===== src/rtl/wptr_ctrl.sv =====
// Write-side pointer and flag controller for a dual-clock FIFO (write clock domain only).
// Produces the RAM write strobe/address, Gray pointer for the read-side synchroniser, fill level and overflow status.
module wptr_ctrl #(
  parameter int ADDR_W    = 3,
  parameter int AFULL_LVL = 6,
  parameter int DROP_W    = 8
) (
  input  logic              wclk,
  input  logic              wrst,
  input  logic              w_en,
  input  logic              clr_ovf,
  input  logic [ADDR_W:0]   g_rptr_sync,
  output logic              w_ack,
  output logic [ADDR_W-1:0] waddr,
  output logic [ADDR_W:0]   b_wptr,
  output logic [ADDR_W:0]   g_wptr,
  output logic              full,
  output logic              almost_full,
  output logic [ADDR_W:0]   wlevel,
  output logic              overflow,
  output logic [DROP_W-1:0] drop_cnt
);

  localparam int PW = ADDR_W + 1;
  // Gray pointers differ in their top two bits exactly when the FIFO is full
  localparam logic [PW-1:0] FULL_MASK = PW'(3) << (ADDR_W - 1);

  logic [PW-1:0] b_wptr_next;
  logic [PW-1:0] g_wptr_next;
  logic [PW-1:0] b_rptr;
  logic [PW-1:0] wlevel_next;
  logic          full_next;
  logic          afull_next;
  logic          reject;

  assign w_ack       = w_en & ~full;
  assign reject      = w_en & full;
  assign waddr       = b_wptr[ADDR_W-1:0];
  assign b_wptr_next = b_wptr + PW'(w_ack);
  assign g_wptr_next = b_wptr_next ^ (b_wptr_next >> 1);

  always_comb begin
    b_rptr = '0;
    b_rptr[PW-1] = g_rptr_sync[PW-1];
    for (int i = PW - 2; i >= 0; i--)
      b_rptr[i] = b_rptr[i+1] ^ g_rptr_sync[i];
  end

  assign wlevel_next = b_wptr_next - b_rptr;
  assign full_next   = (g_wptr_next == (g_rptr_sync ^ FULL_MASK));
  assign afull_next  = (wlevel_next >= PW'(AFULL_LVL));

  always_ff @(posedge wclk) begin
    if (wrst) begin
      b_wptr      <= '0;
      g_wptr      <= '0;
      wlevel      <= '0;
      full        <= 1'b0;
      almost_full <= 1'b0;
    end else begin
      b_wptr      <= b_wptr_next;
      g_wptr      <= g_wptr_next;
      wlevel      <= wlevel_next;
      full        <= full_next;
      almost_full <= afull_next;
    end
  end

  // A reject in the same cycle as a clear counts as the first drop after the clear
  always_ff @(posedge wclk) begin
    if (wrst) begin
      overflow <= 1'b0;
      drop_cnt <= '0;
    end else if (clr_ovf) begin
      overflow <= reject;
      drop_cnt <= DROP_W'(reject);
    end else if (reject) begin
      overflow <= 1'b1;
      if (~&drop_cnt) drop_cnt <= drop_cnt + 1'b1;
    end
  end

endmodule


===== config.mk =====
export PLATFORM = asap7
export DESIGN_NAME = wptr_ctrl
export DESIGN_NICKNAME = d
export VERILOG_FILES = /design/src/rtl/wptr_ctrl.sv
export SDC_FILE = /design/constraint.sdc
export NUM_CORES = 1
export LEC_CHECK = 0
export ABC_AREA = 1
export ABC_CLOCK_PERIOD_IN_PS = 570
export BUFFER_PORTS_ARGS = -buffer_cell BUFx2_ASAP7_75t_R
export CORE_ASPECT_RATIO = 1.5
export CORE_MARGIN = 2
export CORE_UTILIZATION = 50
export CORNER = TC
export CTS_CLUSTER_DIAMETER = 8
export DETAILED_ROUTE_END_ITERATION = 8
export PLACE_DENSITY = 0.73
export SLEW_MARGIN = 25
export SYNTH_ARGS = -nofsm -noshare
export SYNTH_HDL_FRONTEND = slang
export SYNTH_SLANG_ARGS = --single-unit

===== constraint.sdc =====
# times in ps, capacitances in fF
create_clock -name wclk -period 570 [get_ports wclk]
set_input_delay 114 -clock wclk [delete_from_list [all_inputs] [get_ports wclk]]
set_output_delay 114 -clock wclk [all_outputs]
set_load 1 [all_outputs]

==> results.md, run 1 <==
* Hold WC Path Type: register to register
* Final setup vio count at 0
* Min cycle time layout at 321 ps
* Maximum clock rate at approximately 3100 MHz
* Post-CTS setup buffers at 0
* Routed WL at 353 microns
* Power, Total at around 98 uW
* Crit end category: register
* Status: finished, final reports clean
* Io pins at 35
* Clk Tree Root Cell: BUFx2
* Total power density per cell area at slightly above 4000 mW/mm^2
* Post-synth cell types at 27
* Final Cycle Share at 0.564
* Clock Path Buffers at 2
* Crit path kind: input pin to register
* # fillers at roughly 240
* Multi-input logic area at 11.4 sq um
* Top cell type's share of synthesized area at 0.322
* Port buffer count at 34
* Vias in the first global route at 1338
* Core area at approximately 38 sq um
* Leak at 19.9 nW
* Final hold violations at 0
* Max_cap viols at 0
* Synth-to-Final Area Change at 19.5%
* Sequential cell area fraction in the yosys report at 0.322
* Die area at 107 sq um
* CTS clk-pin slew, worst paths at roughly 37 ps
* Worst EP arrival at roughly 360 ps
* DR pass1 iterations at 2
* HPWL Detailed at 318 microns
* Non-filler instance count after layout at 248
* Proportion of layout cells with a drive suffix above 1 at 0.438
* H-Tree Depth at 1
* Most common cell after layout, fill and taps aside: BUFx2
* RePlAce Congestion at between 0.5 and 0.6
* Worst-case vdd ir drop at between 0.001 and 0.0015 V
* Remaining DRCs at 0
* First-pass GRT wire length at 593 microns
* Yosys reg bits at 22
* Worst Max-Slew Pin Slew at 89.9 ps
* Iter 0 DRT Violations at 15
* Largest net degree at the start of global routing at 12
* Clock skew at 5.68 ps
* Post-Syn Area per Cell at 0.124 sq um
* Register area at 6.42 sq um
* NumNets Final at 203
* CTS Sinks at 22
* Vias per cell at 5.22
* GRT Resource Usage Total at 0.0419
* CP cell instances: BUFx2 > NAND2x2 > NOR2x2 > NOR2x1 > NOR2x1 > INVx1 > FAx1 > NAND3x1 > OAI21x1
* Crit Path Max Fanout at 4
* DIE WIDTH at 9.15 microns
* Vias at 1295
* Largest area contributor in the netlist: DFFHQNx1
* Syn Inst Count at 161
* Synth warn at 1
* Post-CTS Hold Buffers at 0
* Grt ovf at 0
* Crit path max-delay cell type: FAx1
* CP peak stage delay at 68 ps
* Worst slew margin at 0.719
* Post-Syn Area at 19.9 sq um
* CTS tree: done
* Final ANT Viol Nets at 0
* Initial Util at 0.519
* Syn nets at 170
* CP Launch Type: input pin
* Resize count post-CTS at 0
* Die Y at ~12 microns
* Slew Limit Fails at 0
* Cell mode on critical path: NOR2x1
* Diode count at 0
* Total CTS buffers at 3
* Clock Latency Late Sink at 48 ps
* Post-Route Setup TNS at 0 ps
* Min Hold Slack at 51.1 ps
* Placed cells at 245
* Top cells by area, synth: DFFHQNx1, NOR2x1, XOR2x2, AND2x2, INVx1
* Avg WL per Cell at roughly 1.4 microns
* FP Rows at 28
* Commonest non-fill, non-tap cells in the layout: BUFx2, INVx1, DFFHQNx1, NOR2x1, AND2x2
* Worst Path Required at roughly 610 ps
* RSZ-0062 raised after global routing: no
[cells in the mapped netlist]
library cell,number
AND3x1,2
INVx2,6
BUFx2,5
NAND2x1,8
INVx1,28
XOR2x1,2
DFFHQNx1,22
FAx1,1
NOR3x1,2
INVx3,1
OAI21x1,9
NAND3x1,3
AND2x2,14
BUFx3,1
NAND2x2,3
AOI21x1,8
OAI22x1,1
NOR2x2,5
OA21x2,8
XOR2x2,8
NOR2x1,15
AO21x1,4
AND2x4,1
NAND3x2,1
AND4x1,1
AOI211x1,1
XNOR2x1,1
[critical path, delay by kind of cell]
kind | cells | cell delay (ps)
AO/OA/AOI/OAI | 1 | 15
adder cells (fa/ha/maj) | 1 | 68
buffers and inverters | 2 | 43
AND/OR/NAND/NOR | 5 | 121
[per-layer routing]
layer | GRT usage | up-vias | wire, microns
M1 | - | 539 | -
M2 | 0.0678 | 697 | 115
M3 | 0.0974 | 43 | 194
M4 | 0.0206 | 16 | 28
M5 | 0.0155 | 0 | 14
M6 | 0 | 0 | 0
M7 | 0 | - | 0
[sequential cells by signal (all words and copies together), names as in the netlist]
register and count:
almost_full 1, b_wptr 4, drop_cnt 8, full 1, g_wptr 3, overflow 1, wlevel 4
[cell families after synthesis]
group                      after synthesis  share of synthesized area
buffers and inverters                   41                      0.105
and+or+nand+nor                         55                      0.297
DFF                                     22                      0.322
AOI/OAI and AO/OA                       31                      0.174
xor gates and xnor gates                11                     0.0908
adders and majority gates                1                     0.0102
[path summary, 6_finish.rpt]
check                endpoint  depth (start not counted)     start  slack (ps)
setup / recovery  almost_full                          9      w_en         249
hold / removal       overflow                          1  overflow          51
setup reg to reg  almost_full                          8      full         254
hold reg to reg      overflow                          1  overflow          51
[power breakdown]
group          switching, mW  leakage [nW]  total (mW)  internal (mW)
Sequential           0.00159          4.89      0.0509         0.0493
Clock                 0.0130         0.205      0.0186        0.00553
Combinational         0.0155          14.8      0.0281         0.0126
[cell type report]
type	count	share of cell area
multi-input combinational	98	0.479
inverter	35	0.0692
clock buffer	3	0.00919
sequential	22	0.270
timing repair buffer	34	0.104
tap	56	0.0686
[stage by stage]
stage                      util  setup WS [ps]  cell area, sq um
after detailed placement  0.614            201              23.6
after floorplan               -            251              19.9
after global routing      0.620            241              23.8
final                     0.620            249              23.8
after CTS                 0.620            253              23.8
after global placement    0.614            211              23.6
Power figures use the tool's default switching activity.
==> run 2: changes to the inputs <==
--- a/config.mk
+++ b/config.mk
@@ -5,8 +5,8 @@
 export SDC_FILE = /design/constraint.sdc
 export NUM_CORES = 1
 export LEC_CHECK = 0
-export ABC_AREA = 1
-export ABC_CLOCK_PERIOD_IN_PS = 570
+export ABC_AREA = 0
+export ABC_CLOCK_PERIOD_IN_PS = 315
 export BUFFER_PORTS_ARGS = -buffer_cell BUFx2_ASAP7_75t_R
 export CORE_ASPECT_RATIO = 1.5
 export CORE_MARGIN = 2
@@ -14,7 +14,7 @@
 export CORNER = TC
 export CTS_CLUSTER_DIAMETER = 8
 export DETAILED_ROUTE_END_ITERATION = 8
-export PLACE_DENSITY = 0.73
+export PLACE_DENSITY = 0.75
 export SLEW_MARGIN = 25
 export SYNTH_ARGS = -nofsm -noshare
 export SYNTH_HDL_FRONTEND = slang
==> constraint.sdc (replaced) <==
# times in ps, capacitances in fF
create_clock -name wclk -period 315 [get_ports wclk]
set_input_delay 63 -clock wclk [delete_from_list [all_inputs] [get_ports wclk]]
set_output_delay 63 -clock wclk [all_outputs]
set_load 1 [all_outputs]
==> run 2 against run 1 <==
Against the previous run: non-clock buffer count grew 8; register-to-register slack lost 230 ps; synthesized cell count shrank 16%; die area shrank 7.9%; cell count shrank 8.5%; clock power grew 120%; routed wire length shrank 9.9%; sequential power grew 84%; largest power group unchanged; setup slack lost 220 ps; critical path depth is the same; highest routed layer unchanged; synthesized area shrank 13%; count of clock-buffer cells in the layout grew 1.
==> results.md, run 2 <==
* Reg2Reg Launch Point: full
* Crit path kind: register to register
* Top cells by area, synth: DFFHQNx1, XNOR2x2, NOR2x1, INVx1, AND2x2
* RR Endpoint: almost_full
* Worst slew margin at 0.807
* Placed cells at 223
* Clock Path Buffers at 2
* Post-CTS Hold Buffers at 0
* Grt ovf at 0
* Post-Syn Area per Cell at 0.129 sq um
* Register-to-Register Path Depth at 9
* Yosys reg bits at 22
* CTS clk-pin slew, worst paths at 37 ps
* Maximum clock rate at 3430 MHz
* Cell with the most instances after synthesis: INVx1
* Biggest regs: drop_cnt (8), b_wptr (4), wlevel (4)
* Internal power at 140 uW
* DR pass1 iterations at 2
* Max_cap viols at 0
* Resize count post-CTS at 0
* Post-Route Setup TNS at 0 ps
* Worst Path Required at 352 ps
* Crit end category: register
* CP cell instances: NAND2x2 > INVx4 > XNOR2x1 > AND2x4 > FAx1 > XOR2x2 > XNOR2x2 > NAND2x1 > AOI21x1
* Core area at 33.4 sq um
* Die Y at roughly 11 microns
* Io pins at 35
* FP Rows at 26
* Vias in the first global route at 1168
* CTS tree: done
* CP Launch Type: register
* CTS Sinks at 22
* Final hold violations at 0
* Total CTS buffers at 3
* DIE WIDTH at 8.81 microns
* Largest net degree at the start of global routing at 13
* Sequential cell area fraction in the yosys report at 0.369
* Worst reg2reg setup slack at roughly 24 ps
* Synth warn at 1
* Clock skew at 3.97 ps
* H-Tree Depth at 1
* Die area at 98.8 sq um
* Port buffer count at 34
* Power share of the sequential group at 0.484
* Proportion of layout cells with a drive suffix above 1 at 0.486
* Power, Total at 194 uW
* Fin util at 0.660
* Async SR Flop Fraction at 0
* Worst Max-Slew Pin Slew at 61.8 ps
* Vias per cell at 5.07
* Clock Power Share at 0.207
* Worst EP arrival at 328 ps
* CP startpoint: full
* Synth-to-Final Area Change at 26.9%
* Crit path to: almost_full
* Syn Inst Count at 135
* Logic pwr share at 0.309
* First-pass GRT wire length at 513 microns
* Slew Limit Fails at 0
* Largest area contributor in the netlist: DFFHQNx1
* Max reg flops at 8
* Total power density per cell area at 8800 mW/mm^2
* Routed WL at 318 microns
* Status: finished, final reports clean
* RePlAce Congestion at 0.518
* Min cycle time layout at 291 ps
* NumNets Final at 185
* RSZ-0062 raised after global routing: no
* Non-filler instance count after layout at 227
* Remaining DRCs at 0
* Most frequent cells after synthesis: INVx1, DFFHQNx1, NOR2x1
* Leak at 19.0 nW
* CP peak stage delay at 71 ps
* GRT Resource Usage Total at 0.0400
* Hold WC Path Type: input pin to register
* Diode count at 0
* P_sw at 53.8 uW
* Post-synth cell types at 27
* Avg WL per Cell at 1.40 microns
* Worst-case vdd ir drop at 0.00277 V
* Initial Util at 0.521
* Clock Latency Late Sink at 48 ps
* Crit path max-delay cell type: DFFHQNx1
* Top cell type's share of synthesized area at 0.369
* Final setup vio count at 0
* Vias at 1151
* Synth Flop Type: DFFHQNx1
* Most common cell after layout, fill and taps aside: BUFx2
* Post-Syn Area at 17.4 sq um
* Clk Tree Root Cell: BUFx2
* Final ANT Viol Nets at 0
* Syn nets at 144
* Iter 0 DRT Violations at 14
* Top reg by flops: drop_cnt
* Sw Share at 0.277
* Crit Path Max Fanout at 6
* Final Cycle Share at 0.925
* HPWL Detailed at between 200 and 300 microns
* Post-CTS setup buffers at 0
* Commonest non-fill, non-tap cells in the layout: BUFx2, INVx1, DFFHQNx1, NOR2x1, XNOR2x2
run 2: cell count changes after synthesis, moves of 5 or more:
| cell | previous run | this run |
|---|---|---|
| NOR2x2 | 5 | 0 |
| INVx2 | 6 | 1 |
| OAI21x1 | 9 | 3 |
| OR3x1 | 0 | 5 |
| AOI21x1 | 8 | 2 |
| XNOR2x2 | 0 | 12 |
| XOR2x2 | 8 | 2 |
| AND2x2 | 14 | 8 |
run 2: final cells by class:
type,count,area (sq um)
sequential,22,6.42
multi-input combinational,79,9.29
tap,52,1.52
inverter,28,1.30
clock buffer,4,0.335
fill,188,11.3
timing repair buffer,42,3.18
run 2: kinds of logic (layout without fill, tap and decap cells):
| family | after synthesis | after routing | share of synthesized area |
|---|---|---|---|
| AOI/OAI and AO/OA | 17 | 17 | 0.119 |
| xor gates and xnor gates | 17 | 17 | 0.160 |
| adders and majority gates | 1 | 1 | 0.0118 |
| buffers and inverters | 34 | 74 | 0.0991 |
| DFF | 22 | 22 | 0.369 |
| and+or+nand+nor | 44 | 44 | 0.241 |
run 2: worst max-delay path: cells and delay by family, from the launching register on:
kind	cells	cell delay, ps
DFF	1	71
and+or+nand+nor	3	66
AOI/OAI and AO/OA	1	12
adders and majority gates	1	24
xor gates and xnor gates	3	92
buffers and inverters	1	14
run 2: power by group through the flow:
| stage | Combinational (mW) | Clock (mW) | Sequential [mW] |
|---|---|---|---|
| after CTS | 0.0608 | 0.0412 | 0.0938 |
| final | 0.0599 | 0.0402 | 0.0938 |
| after global routing | 0.0634 | 0.0436 | 0.0940 |
| after floorplan | 0.0441 | 0 | 0.0975 |
| after detailed placement | 0.0607 | 0 | 0.0977 |
| after global placement | 0.0601 | 0 | 0.0976 |
run 2: routing by layer:
layer | wire (microns) | part of all wire | track usage | vias up
M1 | - | - | - | 487
M5 | 12 | 0.038 | 0.0141 | 0
M4 | 27 | 0.085 | 0.0168 | 18
M3 | 179 | 0.56 | 0.0953 | 43
M2 | 98 | 0.31 | 0.0648 | 603
M6 | 0 | 0 | 0 | 0
M7 | 0 | 0 | 0 | -
run 2: worst min path at each step:
stage | from | end | slack [ps] | cells past startpoint
6_report | w_en | overflow | 41 | 2
5_1_grt | w_en | overflow | 39 | 2
4_1_cts | w_en | overflow | 39 | 2
3_5_place_dp | overflow | overflow | 63 | 2
3_3_place_gp | overflow | overflow | 64 | 2
2_1_floorplan | overflow | overflow | 66 | 2
run 2: metrics by stage:
| stage | area, sq um | hold slack [ps] | worst slack, ps |
|---|---|---|---|
| finish | 22.0 | 40.6 | 23.7 |
| global route | 22.0 | 38.6 | 14.9 |
| CTS | 22.0 | 39.4 | 23.0 |
| detailed placement | 21.7 | 63.4 | -28.2 |
| global placement | 21.7 | 63.6 | -25.7 |
| floorplan | 17.4 | 65.9 | -13.8 |
==> run 3: changes to the inputs <==
--- a/config.mk
+++ b/config.mk
@@ -6,7 +6,7 @@
 export NUM_CORES = 1
 export LEC_CHECK = 0
 export ABC_AREA = 0
-export ABC_CLOCK_PERIOD_IN_PS = 315
+export ABC_CLOCK_PERIOD_IN_PS = 280
 export BUFFER_PORTS_ARGS = -buffer_cell BUFx2_ASAP7_75t_R
 export CORE_ASPECT_RATIO = 1.5
 export CORE_MARGIN = 2
==> constraint.sdc (replaced) <==
# times in ps, capacitances in fF
create_clock -name wclk -period 280 [get_ports wclk]
set_input_delay 56 -clock wclk [delete_from_list [all_inputs] [get_ports wclk]]
set_output_delay 56 -clock wclk [all_outputs]
set_load 1 [all_outputs]
==> run 3 against run 2 <==
Against the previous run: the flow now finishes with violations (negative setup slack); non-clock buffer count up 20; flip-flop and latch count unchanged; register-to-register slack worse by 24 ps; total power up 18%; die area unchanged; setup slack worse by 24 ps; critical path depth unchanged; highest routed layer unchanged.
==> results.md, run 3 (synthesis results as in run 2) <==
* Status: complete, but fails checks
* Failing checks: negative setup slack
* Iter 0 DRT Violations at 17
* Io pins at 35
* Worst Max-Slew Pin Slew at 61.3 ps
* Fin util at 0.717
* Total power density per cell area at 9540 mW/mm^2
* Min Hold Slack at ~33 ps
* Crit Path Max Fanout at 5
* Worst EP arrival at between 300 and 400 ps
* First-pass GRT wire length at around 560 microns
* Die Y at 11.2 microns
* Most common cell after layout, fill and taps aside: BUFx2
* Post-route cell area at 23.9 sq um
* Top reg by flops: drop_cnt
* Clock Power Share at 0.202
* Core area at 33.4 sq um
* CP peak stage delay at ~67 ps
* DIE WIDTH at 8.81 microns
* P_sw at 63.3 uW
* Crit end category: register
* Worst reg2reg setup slack at -0.5 ps
* FP Rows at 26
* Biggest regs: drop_cnt (8), b_wptr (4), wlevel (4)
* Post-Route Setup TNS at -0.536 ps
* CTS clk-pin slew, worst paths at approximately 38 ps
* Clock Latency Late Sink at approximately 47 ps
* Vias in the first global route at around 1300
* Initial Util at 0.521
* DR pass1 iterations at 4
* Leak at between 20 and 25 nW
* NumNets Final at 205
* Port buffer count at 34
* Maximum clock rate at 3560 MHz
* Final Cycle Share at 1.00
* Remaining DRCs at 0
* Max_cap viols at 0
* Final ANT Viol Nets at 0
* Final setup vio count at 1
* HPWL Detailed at approximately 300 microns
* Avg WL per Cell at 1.36 microns
* Max reg flops at 8
* Logic pwr share at 0.337
* Slew Limit Fails at 0
* RePlAce Congestion at 0.510
* Power share of the sequential group at 0.461
* Die area at 98.8 sq um
* Commonest non-fill, non-tap cells in the layout: BUFx2, BUFx3, INVx1, DFFHQNx1, NOR2x1
* Final WS setup at -0.536 ps
* Vias at 1222
* Diode count at 0
* Synth-to-Final Area Change at 37.8%
* Vias per cell at 4.95
* Crit path max-delay cell type: DFFHQNx1
* Buffers and inverters on the worst path at 1
* H-Tree Depth at 1
* Hold WC Path Type: input pin to register
* Worst slew margin at 0.808
* Worst-case vdd ir drop at roughly 0.0039 V
* Worst Path Required at 314 ps
* Grt ovf at 0
* CTS tree: done
* Power, Total at 228 uW
* CTS Sinks at 22
* Clock Path Buffers at 2
* Proportion of layout cells with a drive suffix above 1 at 0.538
* Sw Share at 0.278
* Internal power at 165 uW
* Post-CTS Hold Buffers at 0
* Routed WL at 337 microns
* Crit path kind: register to register
* Clock skew at 3.72 ps
* Clk Tree Root Cell: BUFx2
* Total CTS buffers at 3
* Min cycle time layout at 281 ps
* Top delay family on crit path: simple AND/OR/NAND/NOR gates
* GRT Resource Usage Total at 0.0436
* CP Launch Type: register
* Area after DPL at between 20 and 25 sq um
* RSZ-0062 raised after global routing: yes
* CP cell instances: NAND2x2 > INVx4 > AND2x4 > OR2x2 > FAx1 > XOR2x2 > XNOR2x2 > NAND2x1 > AOI21x1
* Largest net degree at the start of global routing at 13
* Final hold violations at 0
[run 3: cell count changes in the layout (fill, tap and decap cells not counted), sizes merged]
cell  change
BUF      +20
[run 3: worst paths after layout]
kind / from / endpoint / cells after the start
worst max-delay path: full / almost_full / 9
worst max register to register: full / almost_full / 9
worst min register to register: overflow / overflow / 2
worst min-delay path: w_en / overflow / 2
[run 3: cell type report]
cell class	count	area, sq um
clock buffers	4	0.335
fillers	167	9.43
inverters	28	1.30
multi-input cells	79	9.35
flip-flops and latches	22	6.42
well taps	52	1.52
repair buffers	62	5.02
[run 3: routing by layer]
| metal | up-vias | wire, microns | track usage |
|---|---|---|---|
| M5 | 0 | 16 | 0.0174 |
| M4 | 22 | 34 | 0.0185 |
| M3 | 57 | 188 | 0.102 |
| M7 | - | 0 | 0 |
| M2 | 616 | 98 | 0.0711 |
| M6 | 0 | 0 | 0 |
| M1 | 527 | - | - |
[run 3: power by group through the flow]
stage	clock network, mW	registers (mW)	logic (mW)
after floorplan	0	0.110	0.0497
after global placement	0	0.109	0.0725
after detailed placement	0	0.110	0.0734
after CTS	0.0467	0.105	0.0768
after global routing	0.0495	0.106	0.0811
final	0.0460	0.105	0.0770
[run 3: through the flow]
stage	std cells	setup WS, ps
after floorplan	135	-41.8
after global placement	236	-53.4
after detailed placement	236	-56.4
after CTS	244	-0.492
after global routing	247	-8.90
final	247	-0.536
[run 3: timing repair]
item,CTS,global route
pin swaps,10,5
setup buffers,4,3
endpoints found under the setup margin,2,4
endpoints found under the hold margin,0,0
gates resized for setup,5,0
